--- src/rtl/key_pkg.sv ---
// Shared types and helpers for the key debounce front end.
// Holds the per-channel state encoding and the counter width helper.
package key_pkg;

    typedef enum logic [1:0] {
        IDLE        = 2'd0,
        PRESS_CHK   = 2'd1,
        HELD        = 2'd2,
        RELEASE_CHK = 2'd3
    } key_state_e;

    // $clog2 clamped so that tiny counts still get a 1-bit counter
    function automatic int cnt_width(input int n);
        int w;
        w = $clog2(n);
        return (w < 1) ? 1 : w;
    endfunction

endpackage

--- src/rtl/key_debounce_chan.sv ---
// One key channel: 2-flop synchroniser, debounce FSM and press/release pulses.
// Optional long-press hold counter is built when KEY_DEBOUNCE_LONG_PRESS_EN is defined.
module key_debounce_chan
    import key_pkg::*;
#(
    parameter int DEBOUNCE_CYCLES = 20000,
    parameter bit ACTIVE_LOW      = 1'b1,
    parameter int LONG_CYCLES     = 1000000
) (
    input  logic clock,
    input  logic reset,
    input  logic key_raw_i,
    output logic key_level_o,
    output logic key_press_o,
    output logic key_release_o,
    output logic long_press_o
);

    localparam int              CNT_W        = cnt_width(DEBOUNCE_CYCLES);
    localparam logic [CNT_W-1:0] CNT_LAST    = CNT_W'(DEBOUNCE_CYCLES - 1);
    localparam logic            RELEASED_PIN = ACTIVE_LOW;

    logic             sync1_q;
    logic             sync2_q;
    logic             pressed;
    key_state_e       state_q;
    key_state_e       state_d;
    logic [CNT_W-1:0] cnt_q;
    logic [CNT_W-1:0] cnt_d;
    logic             press_q;
    logic             press_d;
    logic             release_q;
    logic             release_d;

    // Flops preset to the released pin level so reset never looks like a press
    always_ff @(posedge clock or posedge reset) begin
        if (reset) begin
            sync1_q <= RELEASED_PIN;
            sync2_q <= RELEASED_PIN;
        end else begin
            sync1_q <= key_raw_i;
            sync2_q <= sync1_q;
        end
    end

    assign pressed = ACTIVE_LOW ? ~sync2_q : sync2_q;

    always_ff @(posedge clock or posedge reset) begin
        if (reset) begin
            state_q   <= IDLE;
            cnt_q     <= '0;
            press_q   <= 1'b0;
            release_q <= 1'b0;
        end else begin
            state_q   <= state_d;
            cnt_q     <= cnt_d;
            press_q   <= press_d;
            release_q <= release_d;
        end
    end

    always_comb begin
        state_d   = state_q;
        cnt_d     = cnt_q;
        press_d   = 1'b0;
        release_d = 1'b0;
        case (state_q)
            IDLE: begin
                if (pressed) begin
                    state_d = PRESS_CHK;
                    cnt_d   = CNT_W'(1);
                end
            end
            PRESS_CHK: begin
                if (!pressed) begin
                    state_d = IDLE;
                    cnt_d   = '0;
                end else if (cnt_q == CNT_LAST) begin
                    state_d = HELD;
                    cnt_d   = '0;
                    press_d = 1'b1;
                end else begin
                    cnt_d = cnt_q + CNT_W'(1);
                end
            end
            HELD: begin
                if (!pressed) begin
                    state_d = RELEASE_CHK;
                    cnt_d   = CNT_W'(1);
                end
            end
            RELEASE_CHK: begin
                if (pressed) begin
                    state_d = HELD;
                    cnt_d   = '0;
                end else if (cnt_q == CNT_LAST) begin
                    state_d   = IDLE;
                    cnt_d     = '0;
                    release_d = 1'b1;
                end else begin
                    cnt_d = cnt_q + CNT_W'(1);
                end
            end
            default: begin
                state_d = IDLE;
                cnt_d   = '0;
            end
        endcase
    end

    assign key_level_o   = (state_q == HELD) || (state_q == RELEASE_CHK);
    assign key_press_o   = press_q;
    assign key_release_o = release_q;

`ifdef KEY_DEBOUNCE_LONG_PRESS_EN
    localparam int               HOLD_W    = cnt_width(LONG_CYCLES + 1);
    localparam logic [HOLD_W-1:0] HOLD_LAST = HOLD_W'(LONG_CYCLES);
    localparam logic [HOLD_W-1:0] HOLD_PRE  = HOLD_W'(LONG_CYCLES - 1);

    logic              holding;
    logic [HOLD_W-1:0] hold_q;
    logic [HOLD_W-1:0] hold_d;
    logic              long_q;
    logic              long_d;

    assign holding = (state_q == HELD) || (state_q == RELEASE_CHK);

    // Hold time survives a rejected release; it stops at the limit so one hold gives one pulse
    always_comb begin
        hold_d = hold_q;
        long_d = holding && (hold_q == HOLD_PRE);
        if (state_d == IDLE || (state_q == PRESS_CHK && state_d == HELD)) begin
            hold_d = '0;
        end else if (holding && hold_q != HOLD_LAST) begin
            hold_d = hold_q + HOLD_W'(1);
        end
    end

    always_ff @(posedge clock or posedge reset) begin
        if (reset) begin
            hold_q <= '0;
            long_q <= 1'b0;
        end else begin
            hold_q <= hold_d;
            long_q <= long_d;
        end
    end

    assign long_press_o = long_q;
`else
    assign long_press_o = 1'b0;
`endif

endmodule

--- src/rtl/key_debounce.sv ---
// Multi-key debounce front end: one independent channel per key pin.
// Define KEY_DEBOUNCE_LONG_PRESS_EN to enable the long_press pulses.
module key_debounce
    import key_pkg::*;
#(
    parameter int KEYS            = 4,
    parameter int DEBOUNCE_CYCLES = 20000,
    parameter bit ACTIVE_LOW      = 1'b1,
    parameter int LONG_CYCLES     = 1000000
) (
    input  logic            clock,
    input  logic            reset,
    input  logic [KEYS-1:0] key_raw,
    output logic [KEYS-1:0] key_level,
    output logic [KEYS-1:0] key_press,
    output logic [KEYS-1:0] key_release,
    output logic [KEYS-1:0] long_press
);

    for (genvar k = 0; k < KEYS; k++) begin : g_chan
        key_debounce_chan #(
            .DEBOUNCE_CYCLES(DEBOUNCE_CYCLES),
            .ACTIVE_LOW     (ACTIVE_LOW),
            .LONG_CYCLES    (LONG_CYCLES)
        ) u_chan (
            .clock        (clock),
            .reset        (reset),
            .key_raw_i    (key_raw[k]),
            .key_level_o  (key_level[k]),
            .key_press_o  (key_press[k]),
            .key_release_o(key_release[k]),
            .long_press_o (long_press[k])
        );
    end

endmodule

--- config.mk ---
export PLATFORM = asap7
export DESIGN_NAME = key_debounce
export DESIGN_NICKNAME = d
export VERILOG_FILES = /design/src/rtl/key_pkg.sv /design/src/rtl/key_debounce_chan.sv /design/src/rtl/key_debounce.sv
export SDC_FILE = /design/constraint.sdc
export NUM_CORES = 1
export LEC_CHECK = 0
export CAP_MARGIN = 20
export CORE_MARGIN = 1.2
export CORE_UTILIZATION = 50
export CORNER = TC
export CTS_BUF_LIST = BUFx4_ASAP7_75t_R BUFx8_ASAP7_75t_R BUFx16f_ASAP7_75t_R
export CTS_CLUSTER_DIAMETER = 50
export DETAILED_ROUTE_END_ITERATION = 7
export DONT_BUFFER_PORTS = 1
export HOLD_SLACK_MARGIN = 2.0
export PLACE_DENSITY = 0.68
export SLEW_MARGIN = 20
export SYNTH_ARGS = -nofsm -noshare
export SYNTH_HDL_FRONTEND = slang
export SYNTH_HIERARCHICAL = 1
export SYNTH_MINIMUM_KEEP_SIZE = 0
export SYNTH_SLANG_ARGS = --single-unit
--- constraint.sdc ---
# times in ps, capacitances in fF
create_clock -name clock -period 621 [get_ports clock]
set_input_delay 62.1 -clock clock [delete_from_list [all_inputs] [get_ports clock]]
set_output_delay 62.1 -clock clock [all_outputs]
set_load 0.5 [all_outputs]
--- asap7_excerpts/config.mk ---
# Some lines of asap7/config.mk
# A value set with ?= is a default, which the design's own settings replace.
export DONT_USE_CELLS          = *x1p*_ASAP7* *xp*_ASAP7*
export DONT_USE_CELLS          += SDF* ICG*
export IO_PLACER_H             ?= M4
export IO_PLACER_V             ?= M5
export PLACE_DENSITY ?= 0.60
export MIN_ROUTING_LAYER       ?= M2
export MIN_CLK_ROUTING_LAYER   ?= M4
export MAX_ROUTING_LAYER       ?= M7
--- asap7_excerpts/tech.lef ---
# Some lines of asap7/lef/asap7_tech_1x_201209.lef
LAYER M1
  TYPE ROUTING ;
  DIRECTION VERTICAL ;
  PITCH 0.036 ;
  WIDTH 0.018 ;
END M1
LAYER M2
  TYPE ROUTING ;
  DIRECTION HORIZONTAL ;
  WIDTH 0.018 ;
  PITCH 0.045 0.036 ;
END M2
LAYER M3
  TYPE ROUTING ;
  DIRECTION VERTICAL ;
  PITCH 0.036 ;
  WIDTH 0.018 ;
END M3
LAYER M4
  TYPE ROUTING ;
  DIRECTION HORIZONTAL ;
  PITCH 0.048 ;
  WIDTH 0.024 ;
END M4
LAYER M5
  TYPE ROUTING ;
  DIRECTION VERTICAL ;
  PITCH 0.048 ;
  WIDTH 0.024 ;
END M5
LAYER M6
  TYPE ROUTING ;
  DIRECTION HORIZONTAL ;
  PITCH 0.064 ;
  WIDTH 0.032 ;
END M6
LAYER M7
  TYPE ROUTING ;
  DIRECTION VERTICAL ;
  PITCH 0.064 ;
  WIDTH 0.032 ;
  TYPE ROUTING ;
  DIRECTION VERTICAL ;
END M7
# Some lines of asap7/lef/asap7sc7p5t_28_R_1x_220121a.lef
SITE asap7sc7p5t
  CLASS CORE ;
  SIZE 0.054 BY 0.270 ;
END asap7sc7p5t
--- asap7_excerpts/setRC.tcl ---
# Some lines of asap7/setRC.tcl
# kohm/um and fF/um, for estimates until the routed wires are extracted.
set_layer_rc -layer M2 -resistance 4.62311E-02 -capacitance 1.84542E-01
set_layer_rc -layer M3 -resistance 3.63251E-02 -capacitance 1.53955E-01
set_layer_rc -layer M4 -resistance 2.03083E-02 -capacitance 1.89434E-01
set_layer_rc -layer M5 -resistance 1.93005E-02 -capacitance 1.71593E-01
set_layer_rc -layer M6 -resistance 1.18619E-02 -capacitance 1.76146E-01
set_layer_rc -layer M7 -resistance 1.25311E-02 -capacitance 1.47030E-01
set_wire_rc -signal -resistance 3.23151E-02 -capacitance 1.73323E-01
set_wire_rc -clock -resistance 5.13971E-02 -capacitance 1.44549E-01
--- asap7_excerpts/cells.lib ---
/* Parts of the Liberty data used for synthesis and timing (excerpt, values as in the source).
   Cells: for some kinds of gate, the type with the most instances after synthesis of the first run.
   Some cells of the worst setup path after synthesis of the first run are included. Delay tables
   are given for some arcs of that path. Of an arc's conditions, only those that set its delay on
   the path are kept. Units and nominal conditions, the same in each file, are given once.
   Everything else is left out. */
/* asap7/lib/NLDM/asap7sc7p5t_AO_RVT_TT_nldm_211120.lib.gz */
library (asap7sc7p5t_AO_RVT_TT_nldm_211120) {
  delay_model : table_lookup;
  capacitive_load_unit (1,ff);
  leakage_power_unit : "1pW";
  time_unit : "1ps";
  voltage_unit : "1V";
  nom_temperature : 25;
  nom_voltage : 0.7;
  operating_conditions (PVT_0P7V_25C) {
    process : 1;
    temperature : 25;
    voltage : 0.7;
  }
  cell (AO21x1_ASAP7_75t_R) {
    area : 0.08748;
    leakage_power () {
      value : 121.333;
    }
    pin (Y) {
      direction : output;
      function : "(A1 * A2) + (B)";
    }
    pin (A1) {
      direction : input;
      capacitance : 0.556025;
    }
    pin (A2) {
      direction : input;
      capacitance : 0.57002;
    }
    pin (B) {
      direction : input;
      capacitance : 0.570737;
    }
  }
}
/* asap7/lib/NLDM/asap7sc7p5t_INVBUF_RVT_TT_nldm_220122.lib.gz */
library (asap7sc7p5t_INVBUF_RVT_TT_nldm_211120) {
  cell (INVx1_ASAP7_75t_R) {
    area : 0.04374;
    leakage_power () {
      value : 51.1588;
    }
    pin (Y) {
      direction : output;
      function : "!A";
    }
    pin (A) {
      direction : input;
      capacitance : 0.619928;
    }
  }
}
/* asap7/lib/NLDM/asap7sc7p5t_OA_RVT_TT_nldm_211120.lib.gz */
library (asap7sc7p5t_OA_RVT_TT_nldm_211120) {
  cell (OA211x2_ASAP7_75t_R) {
    area : 0.11664;
    leakage_power () {
      value : 158.446;
    }
    pin (Y) {
      direction : output;
      function : "(A1 * B * C) + (A2 * B * C)";
    }
    pin (A1) {
      direction : input;
      capacitance : 0.488092;
    }
    pin (A2) {
      direction : input;
      capacitance : 0.516908;
    }
    pin (B) {
      direction : input;
      capacitance : 0.393812;
    }
    pin (C) {
      direction : input;
      capacitance : 0.404454;
    }
  }
}
/* asap7/lib/NLDM/asap7sc7p5t_SEQ_RVT_TT_nldm_220123.lib */
library (asap7sc7p5t_SEQ_RVT_TT_nldm_220123) {
  cell (DFFASRHQNx1_ASAP7_75t_R) {
    area : 0.37908;
    leakage_power () {
      value : 288.555;
    }
    pin (QN) {
      direction : output;
      function : "IQN";
    }
    pin (CLK) {
      direction : input;
      capacitance : 0.462899;
    }
    pin (D) {
      direction : input;
      capacitance : 0.561679;
    }
    pin (RESETN) {
      direction : input;
      capacitance : 0.73979;
    }
    pin (SETN) {
      direction : input;
      capacitance : 1.07945;
    }
    ff (IQN,IQNN) {
      clear : "!SETN";
      clocked_on : "CLK";
      next_state : "!D";
      preset : "!RESETN";
    }
  }
}
/* asap7/lib/NLDM/asap7sc7p5t_SIMPLE_RVT_TT_nldm_211120.lib.gz */
library (asap7sc7p5t_SIMPLE_RVT_TT_nldm_211120) {
  lu_table_template (delay_template_7x7_x1) {
    variable_1 : input_net_transition;
    variable_2 : total_output_net_capacitance;
  }
  cell (OR4x1_ASAP7_75t_R) {
    area : 0.10206;
    pin (Y) {
      direction : output;
      function : "(A) + (B) + (C) + (D)";
      timing () {
        related_pin : "D";
        timing_sense : positive_unate;
        timing_type : combinational;
        cell_fall (delay_template_7x7_x1) {
          index_1 ("5, 10, 20, 40, 80, 160, 320");
          index_2 ("0.72, 1.44, 2.88, 5.76, 11.52, 23.04, 46.08");
          values ( \
            "36.674, 40.7448, 47.3437, 58.3922, 78.1093, 115.792, 190.54", \
            "37.6846, 41.7428, 48.3407, 59.393, 79.099, 116.809, 191.546", \
            "39.549, 43.6281, 50.2253, 61.2706, 80.98, 118.685, 193.412", \
            "42.9612, 47.0284, 53.5922, 64.6341, 84.3385, 122.039, 196.768", \
            "47.8582, 52.0525, 58.8766, 70.0989, 89.9795, 127.712, 202.461", \
            "54.7942, 59.236, 66.3184, 77.8726, 98.0583, 136.125, 210.858", \
            "65.7483, 70.5089, 78.165, 90.1969, 110.737, 148.931, 224.166" \
          );
        }
      }
    }
    pin (A) {
      direction : input;
      capacitance : 0.596175;
    }
    pin (B) {
      direction : input;
      capacitance : 0.551855;
    }
    pin (C) {
      direction : input;
      capacitance : 0.547777;
    }
    pin (D) {
      direction : input;
      capacitance : 0.567232;
    }
  }
  cell (XOR2x2_ASAP7_75t_R) {
    area : 0.16038;
    pin (Y) {
      direction : output;
      function : "(A * !B) + (!A * B)";
      timing () {
        related_pin : "B";
        timing_sense : negative_unate;
        timing_type : combinational;
        when : "A";
        cell_rise (delay_template_7x7_x1) {
          index_1 ("5, 10, 20, 40, 80, 160, 320");
          index_2 ("1.44, 2.88, 5.76, 11.52, 23.04, 46.08, 92.16");
          values ( \
            "32.5345, 36.3248, 42.84, 54.7157, 77.7193, 123.356, 214.509", \
            "34.2749, 38.0655, 44.5554, 56.4433, 79.4343, 125.095, 216.234", \
            "37.7394, 41.5295, 48.0387, 59.902, 82.9035, 128.555, 219.702", \
            "43.6157, 47.4716, 53.9766, 65.8144, 88.7999, 134.452, 225.6", \
            "52.0016, 55.7896, 62.2897, 74.1808, 97.1982, 142.854, 233.986", \
            "63.9462, 67.7605, 74.2719, 86.1931, 109.219, 154.952, 246.014", \
            "81.2097, 85.0174, 91.5746, 103.507, 126.559, 172.199, 263.328" \
          );
        }
      }
    }
    pin (A) {
      direction : input;
      capacitance : 0.920837;
    }
    pin (B) {
      direction : input;
      capacitance : 0.972031;
    }
  }
}
# ---- The excerpt's cells in the synthesized netlist of the first run
# lib_cell n total_area_um2
set synth_cells_by_type {}
lappend synth_cells_by_type {DFFASRHQNx1 84 31.843}
lappend synth_cells_by_type {INVx1 49 2.143}
lappend synth_cells_by_type {OA211x2 28 3.266}
lappend synth_cells_by_type {AO21x1 22 1.925}
lappend synth_cells_by_type {XOR2x2 17 2.726}
lappend synth_cells_by_type {OR4x1 16 1.633}
lappend synth_cells_by_type {{types not in the excerpt (26)} 207 22.745}
lappend synth_cells_by_type {total 423 66.281}

# ---- Worst setup path after synthesis of the first run, arc by arc
# No wires, ideal clock.
dict set report synth_launch {
  path_type {reg-to-reg}
  launch_clk_at_ps 0.0
}
# lib_cell pins edges input_transition_ps fanout load_fF arc_delay_ps
set synth_arcs {}
lappend synth_arcs {DFFASRHQNx1 {CLK to QN} {rise to fall} 0.0 6 4.75 74.2}
lappend synth_arcs {OR4x1 {A to Y} {fall to fall} 50.0 4 2.64 52.4}
lappend synth_arcs {OR4x1 {D to Y} {fall to fall} 27.7 3 2.02 47.6}
lappend synth_arcs {OR3x1 {C to Y} {fall to fall} 23.4 2 1.51 35.7}
lappend synth_arcs {XOR2x2 {B to Y} {fall to rise} 17.8 1 0.99 35.8}
lappend synth_arcs {AND2x4 {B to Y} {rise to rise} 10.8 1 0.56 17.6}
dict set report synth_capture {
  arrival_time_ps 263.2
  t_required_ps 602.5
  path_slack_ps 339.3
}

==> flow_metrics.env, run 1 <==
export IMPL_vdd_drop_max_v=0.00134
export IMPL_pwr_share_seq_pct=47.2
export IMPL_setup_slack_ps=303
export IMPL_drv_slew=0
export IMPL_syn_cell_area_sq_um=66.3
export IMPL_place_gp_congestion=0.488
export IMPL_final_setup_viol_count=0
export IMPL_antenna_left=0
export IMPL_end_kind="flop"
export IMPL_grt_pass1_vias=3565
export IMPL_grt_setup_unrepaired="false"
export IMPL_fin_nets=510
export IMPL_worstSetupPathType="flop to flop"
export IMPL_antenna_cells=0
export IMPL_viasPerCell=6.80
export IMPL_clock_latency_ps=67
export IMPL_start_util_pct=51.1
export IMPL_clk_pin_slew_worst_paths_ps=28
export IMPL_core_sq_um=130
export IMPL_intPower_mw=0.141
export IMPL_ios=22
export IMPL_final_util_pct=55.8
export IMPL_num_rows=42
export IMPL_fin_tns_setup_ps=0
export IMPL_reg2reg_slack_ps=303
export IMPL_critPathMaxFanout=14
export IMPL_synth_cells=423
export IMPL_outcome="finished clean"
export IMPL_finalHoldViolCount=0
export IMPL_worstMarginPinSlew_ps=188
export IMPL_layout_common_cells="DFFASRHQNx1 (84), TIEHIx1 (84), INVx1 (49)"
export IMPL_swShare_pct=36.8
export IMPL_hpwl_um=676
export IMPL_cts_tree="done"
export IMPL_drt_initial_drc_count=81
export IMPL_skew_ps=6.09
export IMPL_grt_use_m3_pct=12.8
export IMPL_power_switching_mw=0.0821
export IMPL_m4_usage_pct=1.94
export IMPL_async_flop_share_pct=100
export IMPL_cts_max_level=3
export IMPL_yosysWarnings=36
export IMPL_die_width_um=13.9
export IMPL_cts_resized=0
export IMPL_use_m2_pct=15.0
export IMPL_track_usage_pct=6.53
export IMPL_grt_max_degree=22
export IMPL_top_usage_layer="M2"
export IMPL_min_period_ps=318
export IMPL_die_height_um=13.9
export IMPL_overflow=0
export IMPL_cts_root_buffer="BUFx4"
export IMPL_wl_per_cell_um=1.67
export IMPL_clkPwrFrac_pct=41.5
export IMPL_seq_area_frac_synth_pct=48.0
export IMPL_vias=4034
export IMPL_fmax_mhz=3150
export IMPL_setup_worst_path_start_class="flop"
export IMPL_timing_final_crit_share_pct=51.2
export IMPL_grt_pass1_wl_um=1670
export IMPL_drive_gt1_share_pct=30.3
export IMPL_ys_seq_elements=84
export IMPL_slew_headroom_pct=41.3
export IMPL_synth_ff_type="DFFASRHQNx1"
export IMPL_cts_sinks=84
export IMPL_area_growth_pct=9.30
export IMPL_drc_errors=0
export IMPL_arrival_ps=378
export IMPL_portBuffers=0
export IMPL_cts_buffer_depth=2
export IMPL_die_area_sq_um=194
export IMPL_dp_worst_setup_slack_ps=308
export IMPL_required_ps=682
export IMPL_cellPowerDensity_mw_per_mm2=3080
export IMPL_numCtsBuffers=9
export IMPL_hold_class="input pin to flop"
export IMPL_yosysUniqueCellTypes=32
export IMPL_avgSynthCellArea_sq_um=0.157
export IMPL_max_cap_violations=0
export IMPL_drt_total_wl_um=989
export IMPL_dr_pass1_iters=4
export IMPL_p_comb_share_pct=11.3
export IMPL_leakagePower_nw=50.0
## synth_stat cells (5+ instances only)
library cell,number,area share [%]
AND4x1,6,0.92
OA211x2,28,4.9
AOI211x1,9,2.4
DFFASRHQNx1,84,48
OR3x1,22,2.9
OR2x4,15,2.6
AND3x2,6,0.92
OAI21x1,27,4.8
NOR2x1,7,0.92
AND3x1,12,1.6
OR4x1,16,2.5
XNOR2x2,8,1.9
AO21x1,22,2.9
XOR2x2,17,4.1
AND2x4,5,1.1
BUFx2,7,0.77
OA21x2,16,2.5
OR2x2,17,2.2
NAND2x1,9,1.2
INVx1,49,3.2
AND2x2,6,0.79
## cell families after synthesis
| group | synth area share [%] |
|---|---|
| AND/OR/NAND/NOR | 19.0 |
| flip-flops | 48.0 |
| other | 0.528 |
| XOR/XNOR | 6.05 |
| AO/OA/AOI/OAI | 19.9 |
| buffers and inverters | 6.40 |
## power groups by stage
stage	combinational [mW]	sequential, mW	clock, mW
final	0.0252	0.105	0.0925
after floorplan	0.0246	0.107	0
after detailed placement	0.0241	0.109	0
after CTS	0.0251	0.105	0.0941
after global placement	0.0240	0.109	0
after global routing	0.0270	0.106	0.0982
## sequential cells by signal, summed over array words and instances, names as in the netlist
name and flops:
g_chan.u_chan/cnt_q 60, g_chan.u_chan/sync1_q 4, g_chan.u_chan/key_release_o 4, g_chan.u_chan/key_press_o 4
g_chan.u_chan/sync2_q 4, g_chan.u_chan/state_q 8
## path summary, 6_finish.rpt
check                                               start                    endpoint  depth (start not counted)
min in group asynchronous                           reset   g_chan[3].u_chan/cnt_q[3]                          1
worst max register to register  g_chan[3].u_chan/cnt_q[2]  g_chan[3].u_chan/cnt_q[12]                          5
worst max-delay path            g_chan[3].u_chan/cnt_q[2]  g_chan[3].u_chan/cnt_q[12]                          5
max in group asynchronous                           reset    g_chan[2].u_chan/sync2_q                          1
worst min register to register   g_chan[3].u_chan/sync1_q    g_chan[3].u_chan/sync2_q                          1
worst min-delay path                           key_raw[0]    g_chan[0].u_chan/sync1_q                          2
## through the flow
stage	total power [mW]	cell area, sq um	instances	hold slack (ps)
5_1_grt	0.231	72.4	593	4.58
3_3_place_gp	0.133	70.1	569	47.0
3_5_place_dp	0.133	70.1	569	47.4
2_1_floorplan	0.132	69.8	503	46.6
4_1_cts	0.225	72.4	593	7.51
6_report	0.223	72.4	593	9.94
## timing repair
item	CTS	global route
hold buffers	8	0
endpoints found under the hold margin	4	0
setup buffers	0	0
## per-layer routing
layer,routed length (um),vias up
M1,-,1521
M2,400,2309
M3,497,177
M4,65,27
M5,25,0
M6,0,0
M7,0,-
## cell type report
type | instances | area [sq um]
fillers | 667 | 57.4
well taps | 84 | 2.45
repair buffers | 8 | 0.583
multi-input cells | 264 | 29.8
tie cells | 88 | 3.85
inverters | 49 | 2.14
clock inverters | 7 | 0.816
flip-flops and latches | 84 | 31.8
clock buffers | 9 | 0.919
## worst max-delay path, stage by stage (launching register included)
cell         delay (ps)
DFFASRHQNx1          79
OR3x1                37
OR4x1                41
OR3x1                31
AO21x1               59
OA211x2              65
Power figures use the tool's default switching activity.
==> inputs of run 2 (changes only) <==
==> constraint.sdc (replaced) <==
# times in ps, capacitances in fF
create_clock -name clock -period 320 [get_ports clock]
set_input_delay 32 -clock clock [delete_from_list [all_inputs] [get_ports clock]]
set_output_delay 32 -clock clock [all_outputs]
set_load 0.5 [all_outputs]
==> run 2 against run 1 <==
  * Worst hold slack improved by 3.1 ps
  * Count of clock-buffer cells in the layout rose by 4
  * Wire length did not move
  * Non-clock buffer count rose by 25
  * Utilization rose by 1.7 points
  * Via count rose by 1.2%
  * First-iteration DRC count rose by 20%
  * Highest routed layer unchanged
  * Setup slack got worse by 290 ps
==> flow_metrics.env, run 2 (synthesis gave the netlist of run 1 again) <==
export IMPL_min_period_ps=302
export IMPL_ios=22
export IMPL_vdd_drop_max_v=0.00259
export IMPL_setup_worst_path_start_class="flop"
export IMPL_worstSetupPathType="flop to flop"
export IMPL_top_regs="g_chan.u_chan/cnt_q (60), g_chan.u_chan/state_q (8)"
export IMPL_cts_root_buffer="BUFx4"
export IMPL_start_util_pct=51.1
export IMPL_leakagePower_nw=53.4
export IMPL_worstMarginPinSlew_ps=189
export IMPL_regMostFlops="g_chan.u_chan/cnt_q"
export IMPL_skew_ps=3.89
export IMPL_cts_buffer_depth=2
export IMPL_vias=4083
export IMPL_area_growth_pct=12.6
export IMPL_overflow=0
export IMPL_track_usage_pct=6.58
export IMPL_hold_class="input pin to async pin"
export IMPL_timing_final_crit_share_pct=94.5
export IMPL_wl_m4_um=51
export IMPL_clk_pin_slew_worst_paths_ps=26
export IMPL_dr_pass1_iters=2
export IMPL_final_setup_viol_count=0
export IMPL_stdcell_count=618
export IMPL_wl_m3_um=506
export IMPL_postCtsSetupBuffers=0
export IMPL_die_area_sq_um=194
export IMPL_drive_gt1_share_pct=33.5
export IMPL_cts_max_level=3
export IMPL_place_gp_congestion=0.492
export IMPL_drc_errors=0
export IMPL_portBuffers=0
export IMPL_drt_total_wl_um=989
export IMPL_cellPowerDensity_mw_per_mm2=6140
export IMPL_fin_nets=535
export IMPL_cts_tree="done"
export IMPL_outcome="finished clean"
export IMPL_num_rows=42
export IMPL_dp_cells=584
export IMPL_slew_headroom_pct=40.9
export IMPL_wl_per_cell_um=1.60
export IMPL_clock_latency_ps=64
export IMPL_numCtsBuffers=9
export IMPL_hpwl_um=681
export IMPL_critPathMaxFanout=11
export IMPL_grt_pass1_wl_um=1700
export IMPL_grt_max_degree=22
export IMPL_arrival_ps=350
export IMPL_layout_common_cells="DFFASRHQNx1 (84), TIEHIx1 (84), INVx1 (49)"
export IMPL_max_cap_violations=0
export IMPL_grt_setup_unrepaired="false"
export IMPL_drt_initial_drc_count=97
export IMPL_end_kind="flop"
export IMPL_antenna_cells=0
export IMPL_cts_sinks=84
export IMPL_die_width_um=13.9
export IMPL_grt_pass1_vias=3733
export IMPL_m2_length_um=407
export IMPL_required_ps=368
export IMPL_fin_tns_setup_ps=0
export IMPL_core_sq_um=130
export IMPL_fmax_mhz=3310
export IMPL_largest_register_ffs=60
export IMPL_finalHoldViolCount=0
export IMPL_viasPerCell=6.61
export IMPL_die_height_um=13.9
export IMPL_antenna_left=0
export IMPL_drv_slew=0
export IMPL_p_total_mw=0.458
[run 2: critical path, stage by stage (launching register included)]
cell	delay [ps]
DFFASRHQNx1	75
OR5x1	51
AO21x1	51
OR3x1	50
XOR2x2	39
AND2x4	18
[run 2: worst paths after layout]
check / from / slack, ps / end / cells past startpoint
min in group clock: key_raw[1] / 15 / g_chan[1].u_chan/sync1_q / 4
max in group asynchronous: reset / 219 / g_chan[0].u_chan/sync1_q / 2
hold / removal: reset / 13 / g_chan[0].u_chan/cnt_q[10] / 2
setup reg to reg: g_chan[3].u_chan/cnt_q[3] / 18 / g_chan[3].u_chan/cnt_q[10] / 5
setup / recovery: g_chan[3].u_chan/cnt_q[3] / 18 / g_chan[3].u_chan/cnt_q[10] / 5
hold reg to reg: g_chan[0].u_chan/sync1_q / 47 / g_chan[0].u_chan/sync2_q / 1
[run 2: timing repair]
item / 4_1_cts / 5_1_grt
endpoints found under the hold margin: 82 / 0
resized for setup: 0 / 0
hold buffers: 18 / 0
[run 2: cell type report]
class	instances	area, sq um
clock inverters	3	0.233
well taps	84	2.45
inverters	49	2.14
repair buffers	33	2.74
fillers	687	55.2
multi-input cells	264	29.8
flip-flops and latches	84	31.8
clock buffers	13	1.55
tie cells	88	3.85
[run 2: report_power, final]
part / switching, mW / internal [mW]
logic: 0.0335 / 0.0241
registers: 0.00929 / 0.194
clock network: 0.106 / 0.0913
[run 2: through the flow]
| step | hold slack, ps | utilization, % | instance area [sq um] | setup slack, ps |
|---|---|---|---|---|
| finish | 13.1 | 57.5 | 74.6 | 17.6 |
| global route | 10.9 | 57.5 | 74.6 | 13.7 |
| CTS | 13.3 | 57.5 | 74.6 | 19.3 |
| detailed placement | 21.7 | 55.1 | 71.6 | 24.8 |
| global placement | 21.7 | 55.1 | 71.6 | 27.7 |
| floorplan | 21.6 | - | 69.8 | 38.3 |
[run 2: routing by layer]
| metal | part of all wire [%] | global-route usage, % |
|---|---|---|
| M7 | 0 | 0 |
| M6 | 0 | 0 |
| M5 | 2.5 | 2.33 |
| M4 | 5.2 | 1.94 |
| M3 | 51 | 12.9 |
| M2 | 41 | 15.2 |
